--- src/rtl/fpga1.sv ---
// fpga1 -- self-checking 4-input LUT cell.
// Holds the 16-bit truth table in a primary and a shadow copy. Each copy
// carries a stored even-parity bit. The output e comes from the primary copy.
// Any disagreement between the two copies sets a sticky err flag, and so does
// any parity violation in either copy.
module fpga1 #(
    parameter logic [15:0] INIT = 16'h6996
) (
    input  logic       clk,
    input  logic       rst_n,
    input  logic       a,
    input  logic       b,
    input  logic       c,
    input  logic       d,
    input  logic       cfg_we,
    input  logic [3:0] cfg_addr,
    input  logic       cfg_data,
    input  logic       inj_fault,
    output logic       e,
    output logic       err
);

    // Even parity over a 16-bit truth table copy.
    function automatic logic f_parity16(input logic [15:0] v);
        return ^v;
    endfunction

    logic [15:0] r_prim;
    logic [15:0] r_shad;
    logic        r_par_p;
    logic        r_par_s;
    logic        r_e;
    logic        r_err;

    logic [3:0]  w_idx;
    logic [15:0] w_prim_next;
    logic [15:0] w_shad_next;
    logic        w_lut_p;
    logic        w_lut_s;
    logic        w_mismatch;
    logic        w_perr_p;
    logic        w_perr_s;
    logic        w_any_err;

    assign w_idx = {a, b, c, d};

    // Next table contents: a config write patches one bit in both copies.
    always_comb begin
        w_prim_next = r_prim;
        w_shad_next = r_shad;
        if (cfg_we) begin
            w_prim_next[cfg_addr] = cfg_data;
            w_shad_next[cfg_addr] = cfg_data;
        end else begin
            w_prim_next = r_prim;
            w_shad_next = r_shad;
        end
    end

    // Lookup and integrity checks. These use the current (pre-write) tables.
    always_comb begin
        w_lut_p    = r_prim[w_idx] ^ inj_fault;
        w_lut_s    = r_shad[w_idx];
        w_mismatch = (w_lut_p != w_lut_s);
        w_perr_p   = (f_parity16(r_prim) != r_par_p);
        w_perr_s   = (f_parity16(r_shad) != r_par_s);
        w_any_err  = w_mismatch | w_perr_p | w_perr_s;
    end

    // Truth-table copies and their parity bits. Both parity bits are
    // recomputed on the same edge as the write.
    always_ff @(posedge clk or negedge rst_n) begin
        if (!rst_n) begin
            r_prim  <= INIT;
            r_shad  <= INIT;
            r_par_p <= f_parity16(INIT);
            r_par_s <= f_parity16(INIT);
        end else begin
            r_prim  <= w_prim_next;
            r_shad  <= w_shad_next;
            r_par_p <= f_parity16(w_prim_next);
            r_par_s <= f_parity16(w_shad_next);
        end
    end

    // Registered LUT output and sticky error flag. A config write never
    // clears err; only reset does.
    always_ff @(posedge clk or negedge rst_n) begin
        if (!rst_n) begin
            r_e   <= 1'b0;
            r_err <= 1'b0;
        end else begin
            r_e   <= w_lut_p;
            r_err <= r_err | w_any_err;
        end
    end

    assign e   = r_e;
    assign err = r_err;

endmodule

--- config.mk ---
export PLATFORM = ihp-sg13g2
export DESIGN_NAME = fpga1
export DESIGN_NICKNAME = d
export VERILOG_FILES = /design/src/rtl/fpga1.sv
export SDC_FILE = /design/constraint.sdc
export NUM_CORES = 1
export LEC_CHECK = 0
export BUFFER_PORTS_ARGS = -buffer_cell sg13g2_buf_4
export CORE_ASPECT_RATIO = 0.5
export CORE_MARGIN = 18
export CORE_UTILIZATION = 56
export DETAILED_ROUTE_END_ITERATION = 8
export PLACE_DENSITY = 0.78
export SLEW_MARGIN = 25
export SYNTH_ARGS = -nofsm -noshare
export SYNTH_HDL_FRONTEND = slang
export SYNTH_SLANG_ARGS = --single-unit
--- constraint.sdc ---
create_clock -name clk -period 1.05 [get_ports clk]
set_input_delay 0 -clock clk [delete_from_list [all_inputs] [get_ports clk]]
set_output_delay 0 -clock clk [all_outputs]
set_load 0.05 [all_outputs]
==> metrics.md, run 1 <==
| Metric | Value |
|---|---|
| Outcome | `finished, violations left` |
| Failing checks | `setup timing` |
| Initial DRC count | `402` |
| DRT antenna net count | `0` |
| Fin cells | `450` |
| Height of the die | `103 µm` |
| Worst-Skew Late Latency | `0.23 ns` |
| Yosys reg bits | `36` |
| CP endpoint kind | `flip-flop` |
| Worst Skew | `0.00438 ns` |
| CP max stage delay | `0.21 ns` |
| Synth Instances | `307` |
| Netlist cell types | `34` |
| Area of the multi-input gates | `2890 µm²` |
| Seq/Total Area, Yosys | `0.353` |
| Clock power share | `0.128` |
| Slew Viols, Final | `0` |
| Power Dens Cells | `885 nW/µm²` |
| # clock sinks | `36` |
| Sw frac | `0.302` |
| Hold WC Path Type | `in2reg` |
| Worst-margin pin slew | `0.267 ns` |
| Fin Hold WS | `0.0810 ns` |
| TritonRoute pass-1 iters | `4` |
| Fin crit share | `1.19` |
| Initial antenna violation count | `0` |
| Worst-path clk slew | `0.04 ns` |
| Num ports | `15` |
| Starting Density | `0.585` |
| FMAX | `0.802 GHz` |
| Maximum Capacitance Violations | `0` |
| Final setup fails | `3` |
| Via/cell ratio | `6.38` |
| CTS Root Cell | `buf_4` |
| Register Area | `1790 µm²` |
| Max Root-Sink Buffers | `2` |
| Largest fanout on the critical path | `4` |
| Final worst path period need | `1.25 ns` |
| Critical Path RT | `1.14 ns` |
| Die area | `17,400 µm²` |
| Largest net degree at the start of global routing | `9` |
| Fill cell count | `379` |
| Syn_area_per_cell | `16.3 µm²` |
| Final net count | `458` |
| Critical-path cell list | `buf_8 > nor2b_2 > a21oi_2 > a22oi_1 > a22oi_1 > xor2_1 > xnor2_1 > xnor2_1` |
| Critical Path Start Type | `flip-flop` |
| First-pass GRT wire length | `19.2 mm` |
| Switching pwr | `1680 µW` |
| Residual DRC | `0` |
| Setup WS post-layout | `-0.197 ns` |
| Flop pwr share | `0.444` |
| Logic gate share of total power | `0.428` |
| Setup CP Type | `reg2reg` |
| Max-fanout violation count | `0` |
| WP data arrival | `1.34 ns` |
| Post-DR wirelength/cell | `27.4 µm` |
| Worst VDD drop | `10.1 mV` |
| Syn nets | `320` |
| Share of layout cells above drive strength 1 | `0.184` |
| Remaining global-route overflow | `0` |
| Ys Warns | `1` |
| Post-DP HPWL | `9.54 mm` |
| Layout area overhead | `25.8%` |
| Vias in the first global route | `2,883` |
| Clock buffer count from CTS | `9` |
| Max transition margin | `0.893` |
| Antenna Cells | `0` |
| Crit-path slowest cell | `xor2_1` |
| GRT Overall Usage | `0.0975` |
| Int Pwr | `3880 µW` |
| Synth Cell Area | `5000 µm²` |
| RePlAce Congestion | `0.539` |
| Via count | `2,871` |
| Final Hold Fails | `0` |
| Dpl cells | `428` |
| Final Util | `0.736` |
| Leakage power | `0.186 µW` |
| Final setup TNS | `-0.418 ns` |
| CTS tree | `done` |
| Core ar. | `8540 µm²` |
| Die W | `170 µm` |
| RSZ-0062 raised after global routing | `true` |
| Num rows | `17` |
| CTS H-tree depth | `3` |
| Routed WL | `12.3 mm` |
| IO Port Bufs | `14` |
| Tap Cells | `0` |
==> worst paths after layout <==
| kind | startpoint | endpoint | slack (ns) | cells after the start |
|---|---|---|---|---|
| max reg2reg | r_shad[5] | r_par_s | -0.20 | 8 |
| max | r_shad[5] | r_par_s | -0.20 | 8 |
| min | a | e | 0.08 | 3 |
| min in group asynchronous | rst_n | r_prim[8] | 0.36 | 2 |
| max in group asynchronous | rst_n | r_prim[5] | 0.33 | 4 |
| min reg2reg | err | err | 0.33 | 1 |
==> worst max-delay path: cells and delay by family (launching register included) <==
kind | cells | cell delay (ns)
xor gates and xnor gates | 3 | 0.46
AOI/OAI and AO/OA | 3 | 0.30
and+or+nand+nor | 1 | 0.08
buffers and inverters | 1 | 0.08
DFF | 1 | 0.20
==> synthesized netlist by cell type <==
master	instances	area, µm²
nand4_1	2	21.8
xor2_1	12	174
nand2b_2	3	43.5
nand2b_1	10	90.7
nor2_1	12	87.1
inv_1	21	114
buf_4	3	43.5
nor3_2	1	16.3
dfrbpq_1	36	1760
nor4_1	3	32.7
nor3_1	18	163
buf_2	9	81.6
a21o_1	8	102
nor2b_1	4	36.3
mux2_2	2	39.9
mux4_1	8	305
buf_8	3	70.8
buf_1	3	21.8
buf_16	1	45.4
mux2_1	14	254
xnor2_1	46	668
a21oi_1	10	90.7
nand2_2	1	10.9
a221oi_1	2	29.0
or4_1	1	14.5
nand3b_1	3	38.1
and3_1	1	12.7
nor2_2	2	21.8
o21ai_1	29	263
and2_1	2	18.1
a22oi_1	8	86.8
nand2_1	12	87.1
nand3_1	13	118
or2_1	4	36.3
==> metal layers <==
layer	vias to the layer above	track usage	wire, µm
Metal2	1306	0.231	5560
Metal4	9	0.00447	953
Metal1	1375	-	-
Metal3	181	0.161	5690
Metal5	-	0.00204	110
==> registers in the layout, summed over array words and instances (netlist names) <==
signal	cells
e	1
err	1
r_par_s	1
r_shad	16
r_par_p	1
r_prim	16
==> power groups by stage <==
stage	Combinational [µW]	Sequential, µW	Clock (µW)
floorplan	1540	2480	0
global placement	2180	2460	0
detailed placement	2260	2470	0
CTS	2310	2460	733
global route	2570	2490	793
finish	2380	2470	715
==> layout by cell type, fill, tap and decap left out, types with 13 or more instances in the layout <==
| cell | count |
|---|---|
| buf_2 | 21 |
| inv_1 | 22 |
| buf_4 | 30 |
| o21ai_1 | 29 |
| buf_1 | 102 |
| xnor2_1 | 46 |
| nor3_1 | 16 |
| mux2_1 | 14 |
| dfrbpq_1 | 24 |
| nand3_1 | 13 |
==> timing repair <==
action                                  4_1_cts  5_1_grt
resized for setup                            11        6
hold endpoints to repair                      3        0
pin swaps                                    12       14
hold buffers                                  2        0
setup buffers                                 1        3
endpoints found under the setup margin        3        3
==> through the flow <==
stage                     total power, µW  worst slack [ns]  area (µm²)
after floorplan                      4030           -0.0467        5060
after global placement               4640            -0.293        5990
after detailed placement             4730            -0.290        5990
after CTS                            5500            -0.136        6230
after global routing                 5850            -0.249        6290
final                                5570            -0.197        6290
==> cell families after synthesis <==
kind of cell	synth area share
multiplexers	0.120
AND/OR/NAND/NOR	0.170
XOR/XNOR	0.168
AO/OA/AOI/OAI	0.114
flip-flops	0.353
buffers and inverters	0.0754
==> area by class of cell <==
class | instances | area share
Timing Repair Buffer | 146 | 0.209
Sequential cell | 36 | 0.284
Multi-Input combinational cell | 231 | 0.459
Clock inverter | 4 | 0.00346
Clock buffer | 12 | 0.0242
Inverter | 21 | 0.0196
Note: power is estimated with default switching activity, not from simulation.
==> run 2, diff against run 1 <==
--- a/config.mk
+++ b/config.mk
@@ -10,7 +10,7 @@
 export CORE_MARGIN = 18
 export CORE_UTILIZATION = 56
 export DETAILED_ROUTE_END_ITERATION = 8
-export PLACE_DENSITY = 0.78
+export PLACE_DENSITY = 0.82
 export SLEW_MARGIN = 25
 export SYNTH_ARGS = -nofsm -noshare
 export SYNTH_HDL_FRONTEND = slang
==> metrics.md, run 2 (synthesized netlist as in run 1, its figures left out) <==
| Metric | Value |
|---|---|
| Tap Cells | `0 (unchanged)` |
| Final worst path period need | `1.26 ns (+0.0180 ns)` |
| Maximum Capacitance Violations | `0 (unchanged)` |
| WP data arrival | `1.37 ns (+0.03 ns)` |
| FMAX | `0.791 GHz (-1.4%)` |
| Residual DRC | `0 (unchanged)` |
| Largest fanout on the critical path | `3 (-1)` |
| Final setup fails | `3 (unchanged)` |
| Routed WL | `14.2 mm (+16%)` |
| Slew Viols, Final | `0 (unchanged)` |
| Setup WS post-layout | `-0.215 ns (-0.0180 ns)` |
| Hold WC Path Type | `in2reg` |
| Final net count | `473 (+3.3%)` |
| Worst-path clk slew | `0.05 ns (about the same)` |
| Num ports | `15 (unchanged)` |
| Outcome | `finished, violations left` |
| Post-DP HPWL | `9.75 mm (+2.2%)` |
| Crit-path slowest cell | `dfrbpq_1` |
| Largest net degree at the start of global routing | `9 (unchanged)` |
| Final Cell Area | `6390 µm² (+1.6%)` |
| Fin crit share | `1.20 (+0.0172)` |
| Layout area overhead | `27.8%` |
| Final Hold Fails | `0 (unchanged)` |
| Die W | `170 µm (unchanged)` |
| Via count | `3,146 (+9.6%)` |
| Height of the die | `103 µm (unchanged)` |
| Failing checks | `setup timing` |
| First-pass GRT wire length | `20.6 mm (+7.6%)` |
| Critical-path cell list | `buf_1 > inv_1 > a21oi_1 > a22oi_1 > a22oi_1 > xnor2_1 > xnor2_1 > xnor2_1` |
| Max-fanout violation count | `0 (unchanged)` |
| Starting Density | `0.585 (unchanged)` |
| Clock buffer count from CTS | `9 (unchanged)` |
| Worst Skew | `0.0130 ns (+0.00865 ns)` |
| Most frequent cells in the layout | `120 x buf_1, 46 x xnor2_1, 29 x o21ai_1` |
| Worst VDD drop | `6.02 mV (-41%)` |
| IO Port Bufs | `14 (unchanged)` |
| RSZ-0062 raised after global routing | `true` |
| CP max stage delay | `0.21 ns (about the same)` |
| # clock sinks | `36 (unchanged)` |
| Max Root-Sink Buffers | `2 (unchanged)` |
| Dpl cells | `441 (+3.0%)` |
| DRT antenna net count | `0 (unchanged)` |
| CP endpoint kind | `flip-flop` |
| TritonRoute pass-1 iters | `5 (+1)` |
| RePlAce Congestion | `0.501 (-7.0%)` |
| Placement Cell Area | `6030 µm² (+0.61%)` |
| Critical Path Start Type | `flip-flop` |
| Initial DRC count | `521 (+30%)` |
| Share of layout cells above drive strength 1 | `0.178 (-0.00595)` |
| CTS H-tree depth | `3 (unchanged)` |
| CTS tree | `done` |
| CTS Root Cell | `buf_4` |
| GRT Overall Usage | `0.108 (+0.0104)` |
| Worst-margin pin slew | `0.277 ns (+0.00989 ns)` |
| Initial antenna violation count | `0 (unchanged)` |
| Max transition margin | `0.889 (-0.00395)` |
| Worst-Skew Late Latency | `0.24 ns (about the same)` |
| Num rows | `17 (unchanged)` |
| Core ar. | `8540 µm² (unchanged)` |
| Antenna Cells | `0 (unchanged)` |
| Setup CP Type | `reg2reg` |
| Crit path top cell by count | `xnor2_1` |
| Top flop regs | `r_prim (16), r_shad (16)` |
| Via/cell ratio | `6.77 (+6.0%)` |
| Remaining global-route overflow | `0 (unchanged)` |
| Fin cells | `465 (+3.3%)` |
| Vias in the first global route | `2,910 (+0.94%)` |
| Critical Path RT | `1.16 ns (+0.02 ns)` |
| Power Dens Cells | `902 nW/µm² (+1.9%)` |
| Die area | `17,400 µm² (unchanged)` |
| Commonest non-fill, non-tap cell in the layout | `buf_1` |
| Post-DR wirelength/cell | `30.6 µm (+12%)` |
| Leakage power | `0.191 µW (+2.8%)` |
==> run 2: cell count changes in the layout (fill, tap and decap cells not counted) <==
cell / change
nor4_1: -2
dfrbpq_2: -1
dfrbpq_1: +1
buf_2: +1
inv_1: -3
nor3_1: +1
buf_1: +18
nor3_2: -1
nor4_2: +2
inv_2: +2
buf_4: -4
inv_4: +1
==> run 2: layer usage <==
| layer | part of all wire | wire length (µm) | GRT usage |
|---|---|---|---|
| Metal5 | 0.014 | 203 | 0.00204 |
| Metal4 | 0.14 | 2060 | 0.0182 |
| Metal3 | 0.41 | 5850 | 0.158 |
| Metal2 | 0.43 | 6110 | 0.268 |
==> run 2: through the flow <==
stage                     setup slack [ns]  hold slack (ns)  TNS (ns)   util  power [µW]
after floorplan                    -0.0467           0.0970   -0.0819      -        4030
after global placement              -0.170            0.171    -0.409  0.705        4630
after detailed placement            -0.193            0.182    -0.524  0.705        4750
after CTS                           -0.124          -0.0546    -0.326  0.736        5510
after global routing                -0.266           0.0268    -0.772  0.748        6010
final                               -0.215           0.0317    -0.607  0.748        5760
==> run 2: final timing paths <==
| check | from | to | depth (start not counted) | slack, ns |
|---|---|---|---|---|
| max | r_prim[0] | r_par_p | 8 | -0.21 |
| min | cfg_data | r_prim[8] | 3 | 0.03 |
| max reg2reg | r_prim[0] | r_par_p | 8 | -0.21 |
| min reg2reg | err | err | 1 | 0.34 |
| max in group asynchronous | rst_n | r_shad[6] | 3 | 0.38 |
| min in group asynchronous | rst_n | r_shad[0] | 2 | 0.34 |
==> run 2: final cells by class <==
class / count / area [µm²]
clock buffers: 12 / 152
clock inverters: 4 / 21.8
fillers: 329 / 2150
inverters: 21 / 132
multi-input cells: 231 / 2900
flip-flops and latches: 36 / 1780
repair buffers: 161 / 1400
==> run 2: what timing repair did <==
item	4_1_cts	5_1_grt
endpoints found under the setup margin	3	3
cloned	0	0
pin swaps	14	18
resized for setup	15	7
hold buffers	1	1
hold endpoints to repair	2	1
setup buffers	2	4
==> run 2: critical path, delay by kind of cell (launching register included) <==
family                    cells  cell delay (ns)
xor gates and xnor gates      3             0.40
AOI/OAI and AO/OA             3             0.32
DFF                           1             0.21
buffers and inverters         2             0.18
==> run 2: power breakdown <==
group,total [µW],switching (µW),internal (µW)
Sequential,2480,169,2310
Combinational,2550,1300,1250
Clock,740,382,358
==> run 3, diff against run 2 <==
==> config.mk (replaced) <==
export PLATFORM = ihp-sg13g2
export DESIGN_NAME = fpga1
export DESIGN_NICKNAME = d
export VERILOG_FILES = /design/src/rtl/fpga1.sv
export SDC_FILE = /design/constraint.sdc
export NUM_CORES = 1
export LEC_CHECK = 0
export ABC_AREA = 1
export BUFFER_PORTS_ARGS = -buffer_cell sg13g2_buf_4
export CORE_ASPECT_RATIO = 0.5
export CORE_MARGIN = 18
export CORE_UTILIZATION = 57
export DETAILED_ROUTE_END_ITERATION = 8
export PLACE_DENSITY = 0.83
export SLEW_MARGIN = 10
export SYNTH_ARGS = -nofsm -noshare
export SYNTH_HDL_FRONTEND = slang
export SYNTH_SLANG_ARGS = --single-unit
==> metrics.md, run 3 <==
| Metric | Value |
|---|---|
| Fin crit share | `1.12 (-0.0850)` |
| Top flop regs | `r_prim (16), r_shad (16)` |
| Commonest non-fill, non-tap cell in the layout | `nand2_1` |
| Height of the die | `105 µm (+1.9%)` |
| Leakage power | `0.186 µW (-2.3%)` |
| Ys Warns | `1 (unchanged)` |
| Die area | `18,200 µm² (+4.2%)` |
| Core ar. | `8790 µm² (+2.9%)` |
| Antenna Cells | `0 (unchanged)` |
| Worst-Skew Late Latency | `0.24 ns (about the same)` |
| RePlAce Congestion | `0.510 (+1.9%)` |
| Yosys top cell by area | `dfrbpq_1` |
| Metal4 WL | `715 µm (-65%)` |
| Critical Path RT | `1.17 ns (about the same)` |
| Final worst path period need | `1.18 ns (-0.0893 ns)` |
| CTS H-tree depth | `3 (unchanged)` |
| Worst VDD drop | `23.8 mV (+300%)` |
| Most frequent cells in the layout | `101 x nand2_1, 81 x buf_1, 53 x xnor2_1` |
| Final net count | `554 (+17%)` |
| Yosys reg bits | `36 (unchanged)` |
| Top-count cell post-synth | `nand2_1` |
| Share of Yosys cell area claimed by the top area cell type | `0.327 (-0.0252)` |
| WP data arrival | `1.29 ns (-0.08 ns)` |
| Starting Density | `0.613 (+0.0273)` |
| CTS tree | `done` |
| Initial DRC count | `342 (-34%)` |
| # clock sinks | `36 (unchanged)` |
| Setup WS post-layout | `-0.125 ns (+0.0893 ns)` |
| Layout area overhead | `22.9%` |
| Final Hold Fails | `0 (unchanged)` |
| Post-DP HPWL | `9.17 mm (-5.9%)` |
| Slew Viols, Final | `0 (unchanged)` |
| IO Port Bufs | `14 (unchanged)` |
| Syn nets | `433 (+35%)` |
| CTS Root Cell | `buf_4` |
| GRT Overall Usage | `0.0899 (-0.0180)` |
| Num ports | `15 (unchanged)` |
| Max-fanout violation count | `0 (unchanged)` |
| Failing checks | `setup timing` |
| Critical Path Start Type | `flip-flop` |
| Pre-CTS setup slack | `-0.246 ns (-0.0533 ns)` |
| Residual DRC | `0 (unchanged)` |
| Hold WC Path Type | `in2reg` |
| Dpl cells | `513 (+16%)` |
| Power Dens Cells | `871 nW/µm² (-3.4%)` |
| Share of layout cells above drive strength 1 | `0.227 (+0.0480)` |
| R2r setup slk | `-0.13 ns (+0.09 ns)` |
| Via/cell ratio | `5.57 (-18%)` |
| Tap Cells | `0 (unchanged)` |
| Largest net degree at the start of global routing | `9 (unchanged)` |
| Fin Hold WS | `0.0573 ns (+0.0257 ns)` |
| Wl on Metal2 | `5.57 mm (-8.8%)` |
| First-pass GRT wire length | `18.3 mm (-11%)` |
| Max Root-Sink Buffers | `2 (unchanged)` |
| Final setup fails | `2 (-1)` |
| CP endpoint kind | `flip-flop` |
| Synth Instances | `420 (+37%)` |
| FMAX | `0.851 GHz (+7.6%)` |
| RSZ-0062 raised after global routing | `true` |
| Worst-path clk slew | `0.04 ns (about the same)` |
| Highest routed layer | `Metal5` |
| Clock buffer count from CTS | `9 (unchanged)` |
| Fin cells | `543 (+17%)` |
| Setup CP Type | `reg2reg` |
| Max transition margin | `0.910 (+0.0208)` |
| TritonRoute pass-1 iters | `4 (-1)` |
| Post-DR wirelength/cell | `21.2 µm (-31%)` |
| Seq/Total Area, Yosys | `0.327 (-0.0252)` |
| DRT antenna net count | `0 (unchanged)` |
| Worst-margin pin slew | `0.225 ns (-0.0522 ns)` |
| Fill cell count | `380 (+16%)` |
| Final setup TNS | `-0.148 ns (+0.459 ns)` |
| Worst Skew | `0.0106 ns (-0.00241 ns)` |
| Maximum Capacitance Violations | `0 (unchanged)` |
| Remaining global-route overflow | `0 (unchanged)` |
| Vias in the first global route | `2,921 (+0.38%)` |
| Routed WL | `11.5 mm (-19%)` |
| Syn_area_per_cell | `12.8 µm² (-21%)` |
| Initial antenna violation count | `0 (unchanged)` |
| Top post-synthesis cells by area | `dfrbpq_1 33%, nand2_1 16%, xnor2_1 14%` |
| Num rows | `17 (unchanged)` |
| Largest fanout on the critical path | `3 (unchanged)` |
| Outcome | `finished, violations left` |
| Synth Cell Area | `5390 µm² (+7.7%)` |
| Netlist cell types | `24 (-29%)` |
| Ys flop type | `dfrbpq_1` |
| Die W | `173 µm (+2.3%)` |
| Routed length on Metal3 | `5.18 mm (-11%)` |
| Synth top cells by count | `120 x nand2_1, 53 x xnor2_1, 38 x inv_1` |
| Via count | `3,024 (-3.9%)` |
run 3: cell count changes in the layout (fill, tap and decap cells not counted), moves of 15 or more:
cell / change
nor2_2: +18
nand2_2: +31
nand3_1: +21
buf_1: -39
o21ai_1: -15
nand2_1: +89
inv_1: +19
run 3: path summary, 6_finish.rpt:
kind | startpoint | endpoint | cells after the start
min | cfg_data | r_prim[5] | 3
min in group asynchronous | rst_n | r_prim[5] | 2
max reg2reg | r_prim[0] | err | 9
min reg2reg | r_prim[15] | r_prim[15] | 2
max in group asynchronous | rst_n | r_shad[13] | 3
max | r_prim[0] | err | 9
run 3: repair_timing:
action | 4_1_cts | 5_1_grt
pin swaps | 8 | 26
hold endpoints to repair | 4 | 0
setup buffers | 2 | 13
setup endpoints to repair | 3 | 3
gates resized for setup | 10 | 41
hold buffers | 2 | 0
run 3: logic make-up after synthesis:
family	count (synthesis)	share of synthesized area
AND/OR/NAND/NOR	229	0.349
XOR/XNOR	68	0.183
buffers and inverters	55	0.0862
flip-flops	36	0.327
AO/OA/AOI/OAI	32	0.0539
run 3: per-stage QoR:
| stage | power (µW) | cell area (µm²) | utilization |
|---|---|---|---|
| finish | 5770 | 6620 | 0.753 |
| global route | 6170 | 6620 | 0.753 |
| CTS | 5650 | 6360 | 0.723 |
| detailed placement | 4940 | 6130 | 0.697 |
| global placement | 4840 | 6130 | 0.697 |
| floorplan | 4200 | 5390 | - |
run 3: layout make-up:
class,count,area (µm²),area share
multi-input cells,329,3260,0.493
flip-flops and latches,36,1780,0.269
repair buffers,121,1160,0.175
inverters,44,269,0.0405
clock buffers,9,131,0.0197
clock inverters,4,21.8,0.00329
run 3: per-layer routing:
metal,global-route usage,vias up
Metal5,0,-
Metal3,0.141,131
Metal1,-,1573
Metal4,0.00129,2
Metal2,0.230,1318
run 3: worst max-delay path, cell delays in order, from the launching register on:
cell	delay, ns
dfrbpq_2	0.21
xor2_1	0.15
xnor2_1	0.15
buf_2	0.12
nand2b_1	0.08
nand2_1	0.06
nand2b_1	0.05
nand3_1	0.12
nor2_2	0.08
nand2_2	0.04
run 3: power by group:
group	total (µW)	switching, µW	internal [µW]
combinational	2650	1440	1210
sequential	2440	182	2260
clock	671	345	325
